## config.mk

```make
export PLATFORM = ihp-sg13g2
export DESIGN_NAME = reset_sequencer_flat
export DESIGN_NICKNAME = d
export VERILOG_FILES = /design/src/rtl/rst_seq_pkg.sv /design/src/rtl/reset_sequencer_if.sv /design/src/rtl/reset_sequencer_sync.sv /design/src/rtl/reset_sequencer.sv /design/src/flat_wrapper.sv
export SDC_FILE = /design/constraint.sdc
export NUM_CORES = 1
export LEC_CHECK = 0
export ABC_AREA = 1
export BUFFER_PORTS_ARGS = -buffer_cell sg13g2_buf_2
export CORE_MARGIN = 30
export CORE_UTILIZATION = 34
export CTS_CLUSTER_DIAMETER = 50
export DETAILED_ROUTE_END_ITERATION = 6
export PLACE_DENSITY = 0.58
export SLEW_MARGIN = 20
export SYNTH_ARGS = -nofsm -noshare
export SYNTH_HDL_FRONTEND = slang
export SYNTH_SLANG_ARGS = --single-unit
```

## constraint.sdc

```tcl
create_clock -name clk -period 2.5 [get_ports clk]
set_input_delay 0.25 -clock clk [delete_from_list [all_inputs] [get_ports clk]]
set_output_delay 0.25 -clock clk [all_outputs]
set_load 0.005 [all_outputs]
```

## src/rtl/rst_seq_pkg.sv

```systemverilog
// -----------------------------------------------------------------------------
// rst_seq_pkg
//
// Shared types for the reset sequencer.
//
// Contents:
//   state_t  - sequencer FSM state encoding (HOLD, RELEASE, RUN, ASSERT)
//   is_busy  - helper that reports whether a state counts as "busy"
// -----------------------------------------------------------------------------
package rst_seq_pkg;

    // Sequencer FSM states, fixed 2-bit encoding.
    typedef enum logic [1:0] {
        HOLD    = 2'd0,
        RELEASE = 2'd1,
        RUN     = 2'd2,
        ASSERT  = 2'd3
    } state_t;

    // The sequencer is busy whenever it is doing anything other than
    // sitting in RUN with every domain out of reset.
    function automatic logic is_busy(input state_t s);
        return (s != RUN);
    endfunction

endpackage

```

## src/rtl/reset_sequencer_if.sv

```systemverilog
// -----------------------------------------------------------------------------
// reset_sequencer_if
//
// Bundles the soft-reset handshake and the per-domain reset/status outputs
// of the reset sequencer.
//
// Parameters:
//   NUM_DOMAINS     - number of downstream reset domains
//
// Signals:
//   soft_rst_req_i  - soft-reset request (four-phase level handshake)
//   soft_rst_ack_o  - soft-reset acknowledge
//   domain_rst_o    - per-domain active-high reset, bit k feeds domain k
//   all_released_o  - high when every domain is out of reset
//   busy_o          - high whenever the sequencer is not in RUN
//
// Modports:
//   master - requester side (drives the request, observes everything else)
//   slave  - sequencer side
// -----------------------------------------------------------------------------
interface reset_sequencer_if #(
    parameter int NUM_DOMAINS = 4
);

    logic                   soft_rst_req_i;
    logic                   soft_rst_ack_o;
    logic [NUM_DOMAINS-1:0] domain_rst_o;
    logic                   all_released_o;
    logic                   busy_o;

    modport master (
        output soft_rst_req_i,
        input  soft_rst_ack_o,
        input  domain_rst_o,
        input  all_released_o,
        input  busy_o
    );

    modport slave (
        input  soft_rst_req_i,
        output soft_rst_ack_o,
        output domain_rst_o,
        output all_released_o,
        output busy_o
    );

endinterface

```

## src/rtl/reset_sequencer_sync.sv

```systemverilog
// -----------------------------------------------------------------------------
// reset_sync
//
// Asynchronous-assert, synchronous-deassert reset synchronizer. The chain is
// cleared the instant reset goes low; once reset is released a one is shifted
// in from the bottom, so rst_sync_n rises on the SYNC_STAGES-th rising clock
// edge after reset deasserts.
//
// Parameters:
//   SYNC_STAGES - number of flops in the chain (>= 2)
//
// Ports:
//   clk         - clock
//   reset       - asynchronous active-low reset
//   rst_sync_n  - synchronized active-low reset (high = out of reset)
// -----------------------------------------------------------------------------
module reset_sync #(
    parameter int SYNC_STAGES = 2
) (
    input  logic clk,
    input  logic reset,
    output logic rst_sync_n
);

    logic [SYNC_STAGES-1:0] sync_q;

    // Shift chain: cleared asynchronously, fills with ones one stage per
    // clock once reset is released. Only the last stage is used, so any
    // metastability in the first stage has SYNC_STAGES-1 cycles to settle.
    always_ff @(posedge clk or negedge reset) begin
        if (!reset) begin
            sync_q <= '0;
        end else begin
            sync_q <= {sync_q[SYNC_STAGES-2:0], 1'b1};
        end
    end

    assign rst_sync_n = sync_q[SYNC_STAGES-1];

endmodule

```

## src/rtl/reset_sequencer.sv

```systemverilog
// -----------------------------------------------------------------------------
// reset_sequencer
//
// Releases NUM_DOMAINS synchronous-reset domains in ascending index order,
// STAGGER_CYCLES clocks apart, after chip reset. From RUN it also services a
// four-phase soft-reset request: all domains are re-asserted, held for
// STAGGER_CYCLES clocks, then released again in the same staggered order,
// after which the request is acknowledged.
//
// Parameters:
//   NUM_DOMAINS     - number of downstream reset domains (>= 1)
//   STAGGER_CYCLES  - clocks between domain releases and soft-reset hold (>= 1)
//   SYNC_STAGES     - depth of the reset-deassertion synchronizer (>= 2)
//
// Ports:
//   clk             - clock, all state updates on its rising edge
//   reset           - asynchronous active-low chip reset
//   bus (slave)     - soft-reset handshake, per-domain resets and status
//
// Timing after chip reset: domain k leaves reset on rising edge
//   SYNC_STAGES + (k+1)*STAGGER_CYCLES counted from reset deassertion.
// Timing after a soft-reset request accepted on edge E: domain k leaves reset
//   on edge E + (k+2)*STAGGER_CYCLES and RUN is re-entered on edge
//   E + (NUM_DOMAINS+1)*STAGGER_CYCLES.
// -----------------------------------------------------------------------------
module reset_sequencer
    import rst_seq_pkg::*;
#(
    parameter int NUM_DOMAINS    = 4,
    parameter int STAGGER_CYCLES = 8,
    parameter int SYNC_STAGES    = 2
) (
    input  logic              clk,
    input  logic              reset,
    reset_sequencer_if.slave  bus
);

    localparam int CNT_W = $clog2(STAGGER_CYCLES + 1);
    localparam int IDX_W = $clog2(NUM_DOMAINS + 1);

    localparam logic [CNT_W-1:0] CNT_LAST = CNT_W'(STAGGER_CYCLES - 1);
    localparam logic [IDX_W-1:0] IDX_LAST = IDX_W'(NUM_DOMAINS - 1);

    state_t                 state_q;
    state_t                 state_d;
    logic [CNT_W-1:0]       cnt_q;
    logic [CNT_W-1:0]       cnt_d;
    logic [IDX_W-1:0]       idx_q;
    logic [IDX_W-1:0]       idx_d;
    logic [NUM_DOMAINS-1:0] domain_rst_q;
    logic [NUM_DOMAINS-1:0] domain_rst_d;
    logic                   soft_active_q;
    logic                   soft_active_d;
    logic                   ack_q;
    logic                   ack_d;
    logic                   release_step;
    logic                   rst_sync_n;

    reset_sync #(
        .SYNC_STAGES (SYNC_STAGES)
    ) u_reset_sync (
        .clk        (clk),
        .reset      (reset),
        .rst_sync_n (rst_sync_n)
    );

    // State register. Chip reset forces every domain back into reset and
    // aborts any soft-reset sequence in progress without waiting for a clock.
    always_ff @(posedge clk or negedge reset) begin
        if (!reset) begin
            state_q       <= HOLD;
            cnt_q         <= '0;
            idx_q         <= '0;
            domain_rst_q  <= '1;
            soft_active_q <= 1'b0;
            ack_q         <= 1'b0;
        end else begin
            state_q       <= state_d;
            cnt_q         <= cnt_d;
            idx_q         <= idx_d;
            domain_rst_q  <= domain_rst_d;
            soft_active_q <= soft_active_d;
            ack_q         <= ack_d;
        end
    end

    // Next-state logic.
    //
    // The edge on which HOLD sees the synchronized reset already counts as
    // the first stagger cycle of the release phase. That keeps the chip-reset
    // release of domain k at SYNC_STAGES + (k+1)*STAGGER_CYCLES edges, and
    // with STAGGER_CYCLES=1 it lets domain 0 release on that very edge.
    //
    // soft_active remembers that the current release phase came from a soft
    // request, so only that path raises the acknowledge on reaching RUN.
    always_comb begin
        state_d       = state_q;
        cnt_d         = cnt_q;
        idx_d         = idx_q;
        domain_rst_d  = domain_rst_q;
        soft_active_d = soft_active_q;
        ack_d         = ack_q;
        release_step  = 1'b0;

        case (state_q)
            HOLD: begin
                cnt_d = '0;
                idx_d = '0;
                if (rst_sync_n) begin
                    state_d      = RELEASE;
                    release_step = 1'b1;
                end
            end

            RELEASE: begin
                release_step = 1'b1;
            end

            RUN: begin
                if (ack_q) begin
                    ack_d = bus.soft_rst_req_i;
                end else if (bus.soft_rst_req_i) begin
                    state_d       = ASSERT;
                    cnt_d         = '0;
                    idx_d         = '0;
                    domain_rst_d  = '1;
                    soft_active_d = 1'b1;
                end
            end

            ASSERT: begin
                if (cnt_q == CNT_LAST) begin
                    state_d = RELEASE;
                    cnt_d   = '0;
                    idx_d   = '0;
                end else begin
                    cnt_d = cnt_q + 1'b1;
                end
            end

            default: begin
                state_d = HOLD;
            end
        endcase

        // One stagger cycle of the release phase: count, and on the last
        // count drop the reset of the current domain and move to the next.
        if (release_step) begin
            if (cnt_q == CNT_LAST) begin
                cnt_d = '0;
                for (int k = 0; k < NUM_DOMAINS; k++) begin
                    if (idx_q == IDX_W'(k)) begin
                        domain_rst_d[k] = 1'b0;
                    end
                end
                if (idx_q == IDX_LAST) begin
                    state_d = RUN;
                    idx_d   = '0;
                    if (soft_active_q) begin
                        ack_d         = 1'b1;
                        soft_active_d = 1'b0;
                    end
                end else begin
                    idx_d = idx_q + 1'b1;
                end
            end else begin
                cnt_d = cnt_q + 1'b1;
            end
        end
    end

    // Outputs are decoded straight from registered state.
    assign bus.domain_rst_o   = domain_rst_q;
    assign bus.soft_rst_ack_o = ack_q;
    assign bus.all_released_o = (state_q == RUN);
    assign bus.busy_o         = is_busy(state_q);

endmodule

```

## src/flat_wrapper.sv

```systemverilog
// flat-port wrapper written by rule: the top's interface ports become plain ports
module reset_sequencer_flat import rst_seq_pkg::*;
#(
    parameter int NUM_DOMAINS    = 4,
    parameter int STAGGER_CYCLES = 8,
    parameter int SYNC_STAGES    = 2
)
  (clk, reset, bus_soft_rst_req_i, bus_soft_rst_ack_o, bus_domain_rst_o, bus_all_released_o, bus_busy_o);
  reset_sequencer_if #(.NUM_DOMAINS(NUM_DOMAINS)) bus_i ();
  input  logic clk;
  input  logic reset;
  input wire logic [$bits(bus_i.soft_rst_req_i)-1:0] bus_soft_rst_req_i;
  output wire logic [$bits(bus_i.soft_rst_ack_o)-1:0] bus_soft_rst_ack_o;
  output wire logic [$bits(bus_i.domain_rst_o)-1:0] bus_domain_rst_o;
  output wire logic [$bits(bus_i.all_released_o)-1:0] bus_all_released_o;
  output wire logic [$bits(bus_i.busy_o)-1:0] bus_busy_o;
  assign bus_i.soft_rst_req_i = bus_soft_rst_req_i;
  assign bus_soft_rst_ack_o = bus_i.soft_rst_ack_o;
  assign bus_domain_rst_o = bus_i.domain_rst_o;
  assign bus_all_released_o = bus_i.all_released_o;
  assign bus_busy_o = bus_i.busy_o;
  reset_sequencer #(.NUM_DOMAINS(NUM_DOMAINS), .STAGGER_CYCLES(STAGGER_CYCLES), .SYNC_STAGES(SYNC_STAGES)) u_core (.clk(clk), .reset(reset), .bus(bus_i));
endmodule
```

==> impl_metrics.env, run 1 <==
export IMPL_grt_pass1_wl_mm=3.283
export IMPL_hold_viol=0
export IMPL_grt_pass1_vias=607
export IMPL_peakVddDrop_uv=2046
export IMPL_diodes=0
export IMPL_drv_cap=0
export IMPL_cts_tree="done"
export IMPL_crit_arrival_ns=0.72
export IMPL_critPathSlowestCell="dfrbpq_1"
export IMPL_tightest_slew_ns=0.2284
export IMPL_holdBufCountCts=0
export IMPL_power_density_nw_per_um2=505.7
export IMPL_crit_fanout=4
export IMPL_fin_nets=112
export IMPL_report_final_slew_viol_count=0
export IMPL_metal3_length_mm=1.029
export IMPL_fin_skew_ns=0.002388
export IMPL_slowest_delay_ns=0.23
export IMPL_path_class="flip-flop to primary output"
export IMPL_crit_path_end_kind="primary output"
export IMPL_clock_sinks=17
export IMPL_htreeDepth=2
export IMPL_drtIter0Drc=14
export IMPL_io_pins=10
export IMPL_postCtsSetupRepairBufs=0
export IMPL_start_util_pct=34.37
export IMPL_cts_root_buf="buf_2"
export IMPL_cts_buffer_depth=2
export IMPL_numCtsBuffers=5
export IMPL_yosys_cell_types_count=16
export IMPL_drtAntennaViolNets=0
export IMPL_status="finished, final reports clean"
export IMPL_drive_gt1_share_pct=20.00
export IMPL_power_uw=798.2
export IMPL_fp_dieArea_sq_um=15540
export IMPL_fin_crit_sh_pct=38.95
export IMPL_rsz0062_at_grt="false"
export IMPL_grt_max_degree=9
export IMPL_cts_repair_resized=0
export IMPL_yosys_warnings=1
export IMPL_dr_wl_metal4_microns=0
export IMPL_cp_num_buf_inv=3
export IMPL_fmax_ghz=1.027
export IMPL_leakagePower_nw=162.9
export IMPL_first_pass_iters=4
export IMPL_die_w_microns=124.6
export IMPL_critical_path_required_ns=2.25
export IMPL_dp_hpwl_mm=1.639
export IMPL_vias_per_cell=5.291
export IMPL_wl_metal2_mm=1.030
export IMPL_io_buffers=9
export IMPL_drt_wl_total_mm=2.060
export IMPL_nWellTaps=0
export IMPL_routabilityCongestion=0.4734
export IMPL_synth_area_sq_um=1421
export IMPL_synthTopCellsByArea="dfrbpq_1, inv_1, o21ai_1"
export IMPL_seq_area_frac_synth_pct=58.62
export IMPL_areaGrowthSynthToFinish_pct=11.11
export IMPL_clk_pin_slew_ns=0.05
export IMPL_wl_per_cell_microns=18.73
export IMPL_crit_family="buffers and inverters"
export IMPL_grt_use_total_pct=1.972
export IMPL_synth_top_cell_area_share_pct=58.62
export IMPL_synth_area_leader_cell="dfrbpq_1"
export IMPL_worstPathCellList="inv_2 -> nor2_2 -> inv_1 -> buf_2"
export IMPL_die_h_microns=124.6
export IMPL_finalWorstPathRequiredPeriod_ns=0.9739
export IMPL_ys_ff_latch=17
export IMPL_setup_tns_ns=0
export IMPL_start_kind="flip-flop"
export IMPL_num_rows=17
export IMPL_fanout_violations=0
export IMPL_core_sq_um=4133
export IMPL_setup_viol=0
export IMPL_grt_antenna_before_repair=0
export IMPL_relSlewSlack_pct=90.89
export IMPL_hp_class="flip-flop to flip-flop"
export IMPL_drc_errors=0
export IMPL_syn_nets=94
export IMPL_overflow=0
export IMPL_avgSynthCellArea_sq_um=15.61
export IMPL_insertion_delay_ns=0.19
export IMPL_vias=582
export IMPL_netlist_instances=91
[synthesized netlist by cell type]
cell      count
dfrbpq_1     17
inv_1        19
nand2_2       3
nor2b_1       2
o21ai_1      11
nand4_1       2
inv_2         1
nand3_1       4
nor2_2        3
mux2_1        1
a21oi_1       4
nor2b_2       1
nand2_1      13
nor2_1        8
tiehi         1
nor3_1        1
[kinds of logic after synthesis]
logic type,after synthesis,synth area share [%]
AOI/OAI and AO/OA,15,9.579
other,1,0.5109
buffers and inverters,20,7.791
DFF,17,58.62
and+or+nand+nor,37,22.22
muxes,1,1.277
[path summary, 6_finish.rpt]
path | start | end | slack [ns] | cells past startpoint
worst max-delay path | u_core.state_q[1]$_DFF_PN0_ | bus_busy_o | 1.53 | 4
worst min-delay path | u_core.u_reset_sync.sync_q[0]$_DFF_PN0_ | u_core.u_reset_sync.sync_q[1]$_DFF_PN0_ | 0.20 | 0
worst max register to register | u_core.cnt_q[0]$_DFFE_PN0P_ | u_core.soft_active_q$_DFF_PN0_ | 1.60 | 6
worst min register to register | u_core.u_reset_sync.sync_q[0]$_DFF_PN0_ | u_core.u_reset_sync.sync_q[1]$_DFF_PN0_ | 0.20 | 0
max in group asynchronous | reset | u_core.soft_active_q$_DFF_PN0_ | 1.98 | 2
min in group asynchronous | reset | u_core.bus.domain_rst_o[2]$_DFF_PN1_ | 0.23 | 1
[state kept, by name, indices dropped and copies added, names as in the netlist]
signal and count:
u_core.bus.domain_rst_o 4, u_core.cnt_q 4, u_core.idx_q 3, u_core.state_q 2, u_core.u_reset_sync.sync_q 2, u_core.bus.soft_rst_ack_o 1, u_core.soft_active_q 1
[per-layer routing]
metal	part of all wire [%]	GRT usage, %
Metal3	50	4.074
Metal4	0	0
Metal5	0	0
Metal2	50	3.741
[power by group]
group	switching, mW	internal, mW	total, mW
sequential	0.0324	0.477	0.510
combinational	0.102	0.0826	0.185
clock	0.0601	0.0432	0.103
[cell type report]
class | instances | area [sq um]
multi-input cells | 53 | 469.9
flip-flops and latches | 17 | 832.8
tie cells | 1 | 7.258
repair buffers | 11 | 96.16
fillers | 276 | 2555
inverters | 20 | 110.7
clock inverters | 3 | 16.33
clock buffers | 5 | 45.36
[cells in the final DEF (no fill, tap or decap), drive strengths merged]
cell type and count:
a21oi 4, inv 23, nand2 16, dfrbpq 17, nand3 4, o21ai 11
mux2 1, nor2b 3, tiehi 1, buf 16, nor2 11, nor3 1
nand4 2
[metrics by stage]
step | hold WS (ns) | instances | util [%] | setup slack [ns] | instance area [sq um]
floorplan | 0.1836 | 91 | - | 1.708 | 1421
global placement | 0.1838 | 102 | 36.70 | 1.621 | 1517
detailed placement | 0.1848 | 102 | 36.70 | 1.617 | 1517
CTS | 0.2001 | 110 | 38.19 | 1.508 | 1579
global route | 0.2038 | 110 | 38.19 | 1.430 | 1579
finish | 0.1986 | 110 | 38.19 | 1.526 | 1579
Power figures use the tool's default switching activity.
==> run 2, diff against run 1 <==
--- a/config.mk
+++ b/config.mk
@@ -5,13 +5,13 @@
 export SDC_FILE = /design/constraint.sdc
 export NUM_CORES = 1
 export LEC_CHECK = 0
-export ABC_AREA = 1
+export ABC_AREA = 0
 export BUFFER_PORTS_ARGS = -buffer_cell sg13g2_buf_2
 export CORE_MARGIN = 30
 export CORE_UTILIZATION = 34
 export CTS_CLUSTER_DIAMETER = 50
 export DETAILED_ROUTE_END_ITERATION = 6
-export PLACE_DENSITY = 0.58
+export PLACE_DENSITY = 0.6
 export SLEW_MARGIN = 20
 export SYNTH_ARGS = -nofsm -noshare
 export SYNTH_HDL_FRONTEND = slang
==> constraint.sdc (replaced) <==
create_clock -name clk -period 0.8 [get_ports clk]
set_input_delay 0.08 -clock clk [delete_from_list [all_inputs] [get_ports clk]]
set_output_delay 0.08 -clock clk [all_outputs]
set_load 0.005 [all_outputs]
==> impl_metrics.env, run 2 <==
export IMPL_vias_per_cell=5.504
export IMPL_clock_sinks=17
export IMPL_syn_nets=90
export IMPL_dp_cells=122
export IMPL_dp_hpwl_mm=2.054
export IMPL_fin_util_pct=46.19
export IMPL_setup_viol=12
export IMPL_cp_num_buf_inv=1
export IMPL_fp_dieArea_sq_um=15710
export IMPL_fin_skew_ns=0.007556
export IMPL_drt_wl_total_mm=2.724
export IMPL_synth_area_sq_um=1452
export IMPL_drtAntennaViolNets=0
export IMPL_drv_cap=0
export IMPL_setup_tns_ns=-0.7556
export IMPL_stdcell_area_sq_um=1923
export IMPL_wl_per_cell_microns=20.18
export IMPL_violations="setup timing"
export IMPL_crit_path_end_kind="flip-flop"
export IMPL_slowest_delay_ns=0.19
export IMPL_routabilityCongestion=0.4629
export IMPL_power_density_nw_per_um2=1166
export IMPL_start_kind="flip-flop"
export IMPL_die_w_microns=125.3
export IMPL_drc_errors=0
export IMPL_num_rows=17
export IMPL_rr_endpoint="u_core.state_q[1]$_DFF_PN0_"
export IMPL_yosysMostFrequentCell="dfrbpq_1"
export IMPL_overflow=0
export IMPL_fin_nets=137
export IMPL_drive_gt1_share_pct=29.63
export IMPL_synth_common_cells="dfrbpq_1, inv_1, nand2_1, nor2_1, o21ai_1"
export IMPL_numCtsBuffers=5
export IMPL_grt_max_degree=9
export IMPL_fin_crit_sh_pct=113.7
export IMPL_hp_class="primary input to async pin"
export IMPL_hold_viol=0
export IMPL_synth_compound_area_share_pct=12.49
export IMPL_avgSynthCellArea_sq_um=16.68
export IMPL_synth_comb_area_leader="simple AND/OR/NAND/NOR gates"
export IMPL_netlist_instances=87
export IMPL_crit_fanout=3
export IMPL_final_common_cell="buf_1"
export IMPL_yosys_warnings=1
export IMPL_grt_use_total_pct=2.457
export IMPL_cts_root_buf="buf_2"
export IMPL_ys_ff_latch=17
export IMPL_vias=743
export IMPL_whs_ns=0.08962
export IMPL_cp_startpoint="u_core.cnt_q[3]$_DFFE_PN0P_"
export IMPL_yosys_area_share_simple_pct=24.63
export IMPL_die_h_microns=125.3
export IMPL_cts_tree="done"
export IMPL_synth_xor_area_share_pct=0
export IMPL_fin_cells=135
export IMPL_synth_top_flop_cell="dfrbpq_1"
export IMPL_peakVddDrop_uv=10970
export IMPL_clk_pin_slew_ns=0.06
export IMPL_worstPathCellList="nand2b_2 -> buf_1 -> or2_2 -> or4_1 -> o21ai_1"
export IMPL_status="complete, but fails checks"
export IMPL_power_mw=2.243
export IMPL_synth_mux_area_share_pct=1.250
export IMPL_ff2ff_setup_slack_ns=-0.11
export IMPL_htreeDepth=2
export IMPL_io_buffers=9
export IMPL_crit_family="simple AND/OR/NAND/NOR gates"
export IMPL_synthTopCellsByArea="dfrbpq_1, nand2_1, o21ai_1"
export IMPL_fanout_violations=0
export IMPL_crit_arrival_ns=0.97
export IMPL_drtIter0Drc=33
export IMPL_synth_top_cell_area_share_pct=57.38
export IMPL_synth_area_leader_cell="dfrbpq_1"
export IMPL_first_pass_iters=4
export IMPL_fmax_ghz=1.099
export IMPL_io_pins=10
export IMPL_reg2reg_depth=5
export IMPL_insertion_delay_ns=0.19
export IMPL_grt_pass1_wl_mm=4.291
export IMPL_diodes=0
export IMPL_cp_num_cells=5
export IMPL_leakagePower_nw=147.3
export IMPL_placed_area_sq_um=1729
export IMPL_cts_buffer_depth=2
export IMPL_seq_area_frac_synth_pct=57.38
export IMPL_areaGrowthSynthToFinish_pct=32.50
export IMPL_critical_path_required_ns=0.86
export IMPL_dp_worst_setup_slack_ns=-0.07904
export IMPL_start_util_pct=34.86
export IMPL_critPathSlowestCell="dfrbpq_1"
export IMPL_final_setup_worst_slack_ns=-0.1099
export IMPL_metal3_length_mm=1.083
export IMPL_report_final_slew_viol_count=0
export IMPL_path_class="flip-flop to flip-flop"
export IMPL_relSlewSlack_pct=93.58
export IMPL_final_cell_mix="buf_1, buf_2, dfrbpq_1"
export IMPL_nWellTaps=0
export IMPL_fillers=260
export IMPL_core_sq_um=4164
export IMPL_rsz0062_at_grt="true"
export IMPL_dr_wl_metal4_microns=55
export IMPL_r2r_start="u_core.cnt_q[3]$_DFFE_PN0P_"
export IMPL_grt_antenna_before_repair=0
export IMPL_finalWorstPathRequiredPeriod_ns=0.9099
export IMPL_grt_pass1_vias=746
export IMPL_tightest_slew_ns=0.1611
export IMPL_yosys_cell_types_count=21
export IMPL_wl_metal2_mm=1.586
run 2: cell types whose count changed after synthesis, sizes merged, moves of 3 or more:
| cell | change |
|---|---|
| o21ai | -3 |
| inv | -10 |
| nor2 | -3 |
| a21oi | +3 |
| nand2b | +5 |
| a22oi | +3 |
| and2 | +3 |
| nand2 | -5 |
run 2: worst max path at each step:
| stage | slack (ns) | to |
|---|---|---|
| final | -0.11 | u_core.state_q[1]$_DFF_PN0_ |
| after global routing | -0.16 | u_core.state_q[1]$_DFF_PN0_ |
| after CTS | -0.09 | u_core.bus.domain_rst_o[0]$_DFF_PN1_ |
| after detailed placement | -0.08 | u_core.bus.domain_rst_o[0]$_DFF_PN1_ |
| after global placement | -0.03 | u_core.bus.domain_rst_o[0]$_DFF_PN1_ |
| after floorplan | -0.05 | u_core.bus.soft_rst_ack_o$_DFF_PN0_ |
run 2: what timing repair did:
item,4_1_cts,5_1_grt
pin swaps,12,3
endpoints found under the setup margin,14,17
setup buffers,5,2
hold buffers,0,0
resized for setup,3,17
cloned,0,0
run 2: cell type report:
type	count	area [sq um]	share of cell area (%)
Clock inverter	3	16.33	0.8491
Multi-Input combinational cell	59	611.5	31.79
Clock buffer	5	45.36	2.358
Timing Repair Buffer	40	346.6	18.02
Tie cell	1	7.258	0.3774
Inverter	10	58.06	3.019
Sequential cell	17	838.3	43.59
run 2: cells by family (layout without fill, tap and decap cells):
logic type | count (synthesis) | after routing
and+or+nand+nor | 39 | 39
DFF | 17 | 17
AOI/OAI and AO/OA | 19 | 19
muxes | 1 | 1
other | 1 | 1
buffers and inverters | 10 | 58
run 2: where the power goes:
part	switching, mW	internal, mW
logic	0.237	0.291
clock network	0.197	0.135
registers	0.0664	1.32
run 2: layer usage:
metal / up-vias / part of all wire, % / track usage [%]
Metal1: 395 / - / -
Metal2: 333 / 58 / 6.627
Metal3: 15 / 40 / 3.570
Metal4: 0 / 2.0 / 0
Metal5: - / 0 / 0
==> run 3, diff against run 2 <==
--- a/config.mk
+++ b/config.mk
@@ -11,7 +11,7 @@
 export CORE_UTILIZATION = 34
 export CTS_CLUSTER_DIAMETER = 50
 export DETAILED_ROUTE_END_ITERATION = 6
-export PLACE_DENSITY = 0.6
+export PLACE_DENSITY = 0.58
 export SLEW_MARGIN = 20
 export SYNTH_ARGS = -nofsm -noshare
 export SYNTH_HDL_FRONTEND = slang
==> constraint.sdc (replaced) <==
create_clock -name clk -period 0.9 [get_ports clk]
set_input_delay 0.09 -clock clk [delete_from_list [all_inputs] [get_ports clk]]
set_output_delay 0.09 -clock clk [all_outputs]
set_load 0.005 [all_outputs]
==> impl_metrics.env, run 3 (synthesis results as in run 2) <==
export IMPL_crit_arrival_ns=0.97
export IMPL_cts_buffer_depth=2
export IMPL_reg2reg_depth=5
export IMPL_peakVddDrop_uv=8512
export IMPL_nWellTaps=0
export IMPL_fin_cells=117
export IMPL_grt_pass1_vias=651
export IMPL_final_setup_worst_slack_ns=-0.005246
export IMPL_drtIter0Drc=60
export IMPL_final_cell_mix="dfrbpq_1, buf_2, inv_1"
export IMPL_drv_cap=0
export IMPL_finalWorstPathRequiredPeriod_ns=0.9052
export IMPL_placed_area_sq_um=1613
export IMPL_crit_path_end_kind="flip-flop"
export IMPL_numCtsBuffers=5
export IMPL_dp_worst_setup_slack_ns=-0.006100
export IMPL_setup_viol=3
export IMPL_overflow=0
export IMPL_fin_skew_ns=0.008199
export IMPL_clock_sinks=17
export IMPL_cts_root_buf="buf_2"
export IMPL_final_common_cell="dfrbpq_1"
export IMPL_io_pins=10
export IMPL_insertion_delay_ns=0.19
export IMPL_tightest_slew_ns=0.2243
export IMPL_grt_pass1_wl_mm=3.787
export IMPL_violations="setup timing"
export IMPL_dp_hpwl_mm=1.857
export IMPL_htreeDepth=2
export IMPL_fmax_ghz=1.105
export IMPL_hold_viol=0
export IMPL_fanout_violations=0
export IMPL_fin_nets=119
export IMPL_holdBufCountCts=0
export IMPL_ff2ff_setup_slack_ns=-0.005
export IMPL_areaGrowthSynthToFinish_pct=18.50
export IMPL_die_h_microns=125.3
export IMPL_start_kind="flip-flop"
export IMPL_grt_antenna_before_repair=0
export IMPL_core_sq_um=4164
export IMPL_vias=654
export IMPL_cts_tree="done"
export IMPL_drive_gt1_share_pct=21.37
export IMPL_fillers=273
export IMPL_critical_path_required_ns=0.97
export IMPL_leakagePower_nw=157.5
export IMPL_wl_per_cell_microns=20.71
export IMPL_start_util_pct=34.86
export IMPL_grt_use_total_pct=2.259
export IMPL_fin_crit_sh_pct=100.6
export IMPL_first_pass_iters=4
export IMPL_dp_cells=107
export IMPL_setup_tns_ns=-0.01169
export IMPL_drtAntennaViolNets=0
export IMPL_status="complete, but fails checks"
export IMPL_die_w_microns=125.3
export IMPL_relSlewSlack_pct=91.05
export IMPL_num_rows=17
export IMPL_path_class="flip-flop to flip-flop"
export IMPL_clk_pin_slew_ns=0.06
export IMPL_report_final_slew_viol_count=0
export IMPL_drt_wl_total_mm=2.423
export IMPL_whs_ns=0.07706
export IMPL_grt_max_degree=9
export IMPL_fin_util_pct=41.31
export IMPL_power_density_nw_per_um2=1061
export IMPL_io_buffers=9
export IMPL_fp_dieArea_sq_um=15710
export IMPL_hp_class="primary input to async pin"
export IMPL_power_mw=1.824
export IMPL_diodes=0
export IMPL_routabilityCongestion=0.4740
export IMPL_rsz0062_at_grt="true"
export IMPL_crit_fanout=4
export IMPL_stdcell_area_sq_um=1720
export IMPL_vias_per_cell=5.590
export IMPL_drc_errors=0
## run 3: changes by cell type in the layout (fill, tap and decap cells not counted), sizes merged
cell | previous run | this run
buf | 45 | 27
## run 3: what timing repair did
item                                    in CTS  in global routing
pin swaps                                    1                  6
setup buffers                                1                  1
endpoints found under the setup margin       4                 11
hold endpoints to repair                     0                  0
gates resized for setup                      1                  6
## run 3: critical path, cell delays in order (launching register included)
cell and delay [ns]:
dfrbpq_1 0.19, nand2b_2 0.12, nor4_2 0.21, buf_2 0.15, nand2_2 0.04, a21oi_1 0.07
## run 3: report_power, final
part / switching [mW] / total, mW / internal, mW
Clock: 0.168 / 0.288 / 0.120
Combinational: 0.162 / 0.312 / 0.150
Sequential: 0.0603 / 1.22 / 1.16
## run 3: cell type report
cell class | count | area, sq um | share of cell area [%]
sequential | 17 | 834.6 | 48.52
multi-input combinational | 59 | 584.2 | 33.97
timing repair buffer | 22 | 177.8 | 10.34
inverter | 10 | 54.43 | 3.165
clock buffer | 5 | 45.36 | 2.637
clock inverter | 3 | 16.33 | 0.9494
tie | 1 | 7.258 | 0.4219
## run 3: layer usage
layer / vias up / GRT usage (%) / wire (microns)
Metal5: - / 0 / 0
Metal3: 11 / 4.112 / 1095
Metal2: 281 / 5.007 / 1278
Metal4: 2 / 0 / 48
Metal1: 360 / - / -
## run 3: worst paths after layout
path | start | endpoint
max reg2reg | u_core.cnt_q[3]$_DFFE_PN0P_ | u_core.idx_q[2]$_DFF_PN0_
max in group asynchronous | reset | u_core.idx_q[0]$_DFF_PN0_
min in group clk | bus_soft_rst_req_i | u_core.bus.soft_rst_ack_o$_DFF_PN0_
max | u_core.cnt_q[3]$_DFFE_PN0P_ | u_core.idx_q[2]$_DFF_PN0_
min reg2reg | u_core.u_reset_sync.sync_q[0]$_DFF_PN0_ | u_core.u_reset_sync.sync_q[1]$_DFF_PN0_
min | reset | u_core.cnt_q[0]$_DFFE_PN0P_
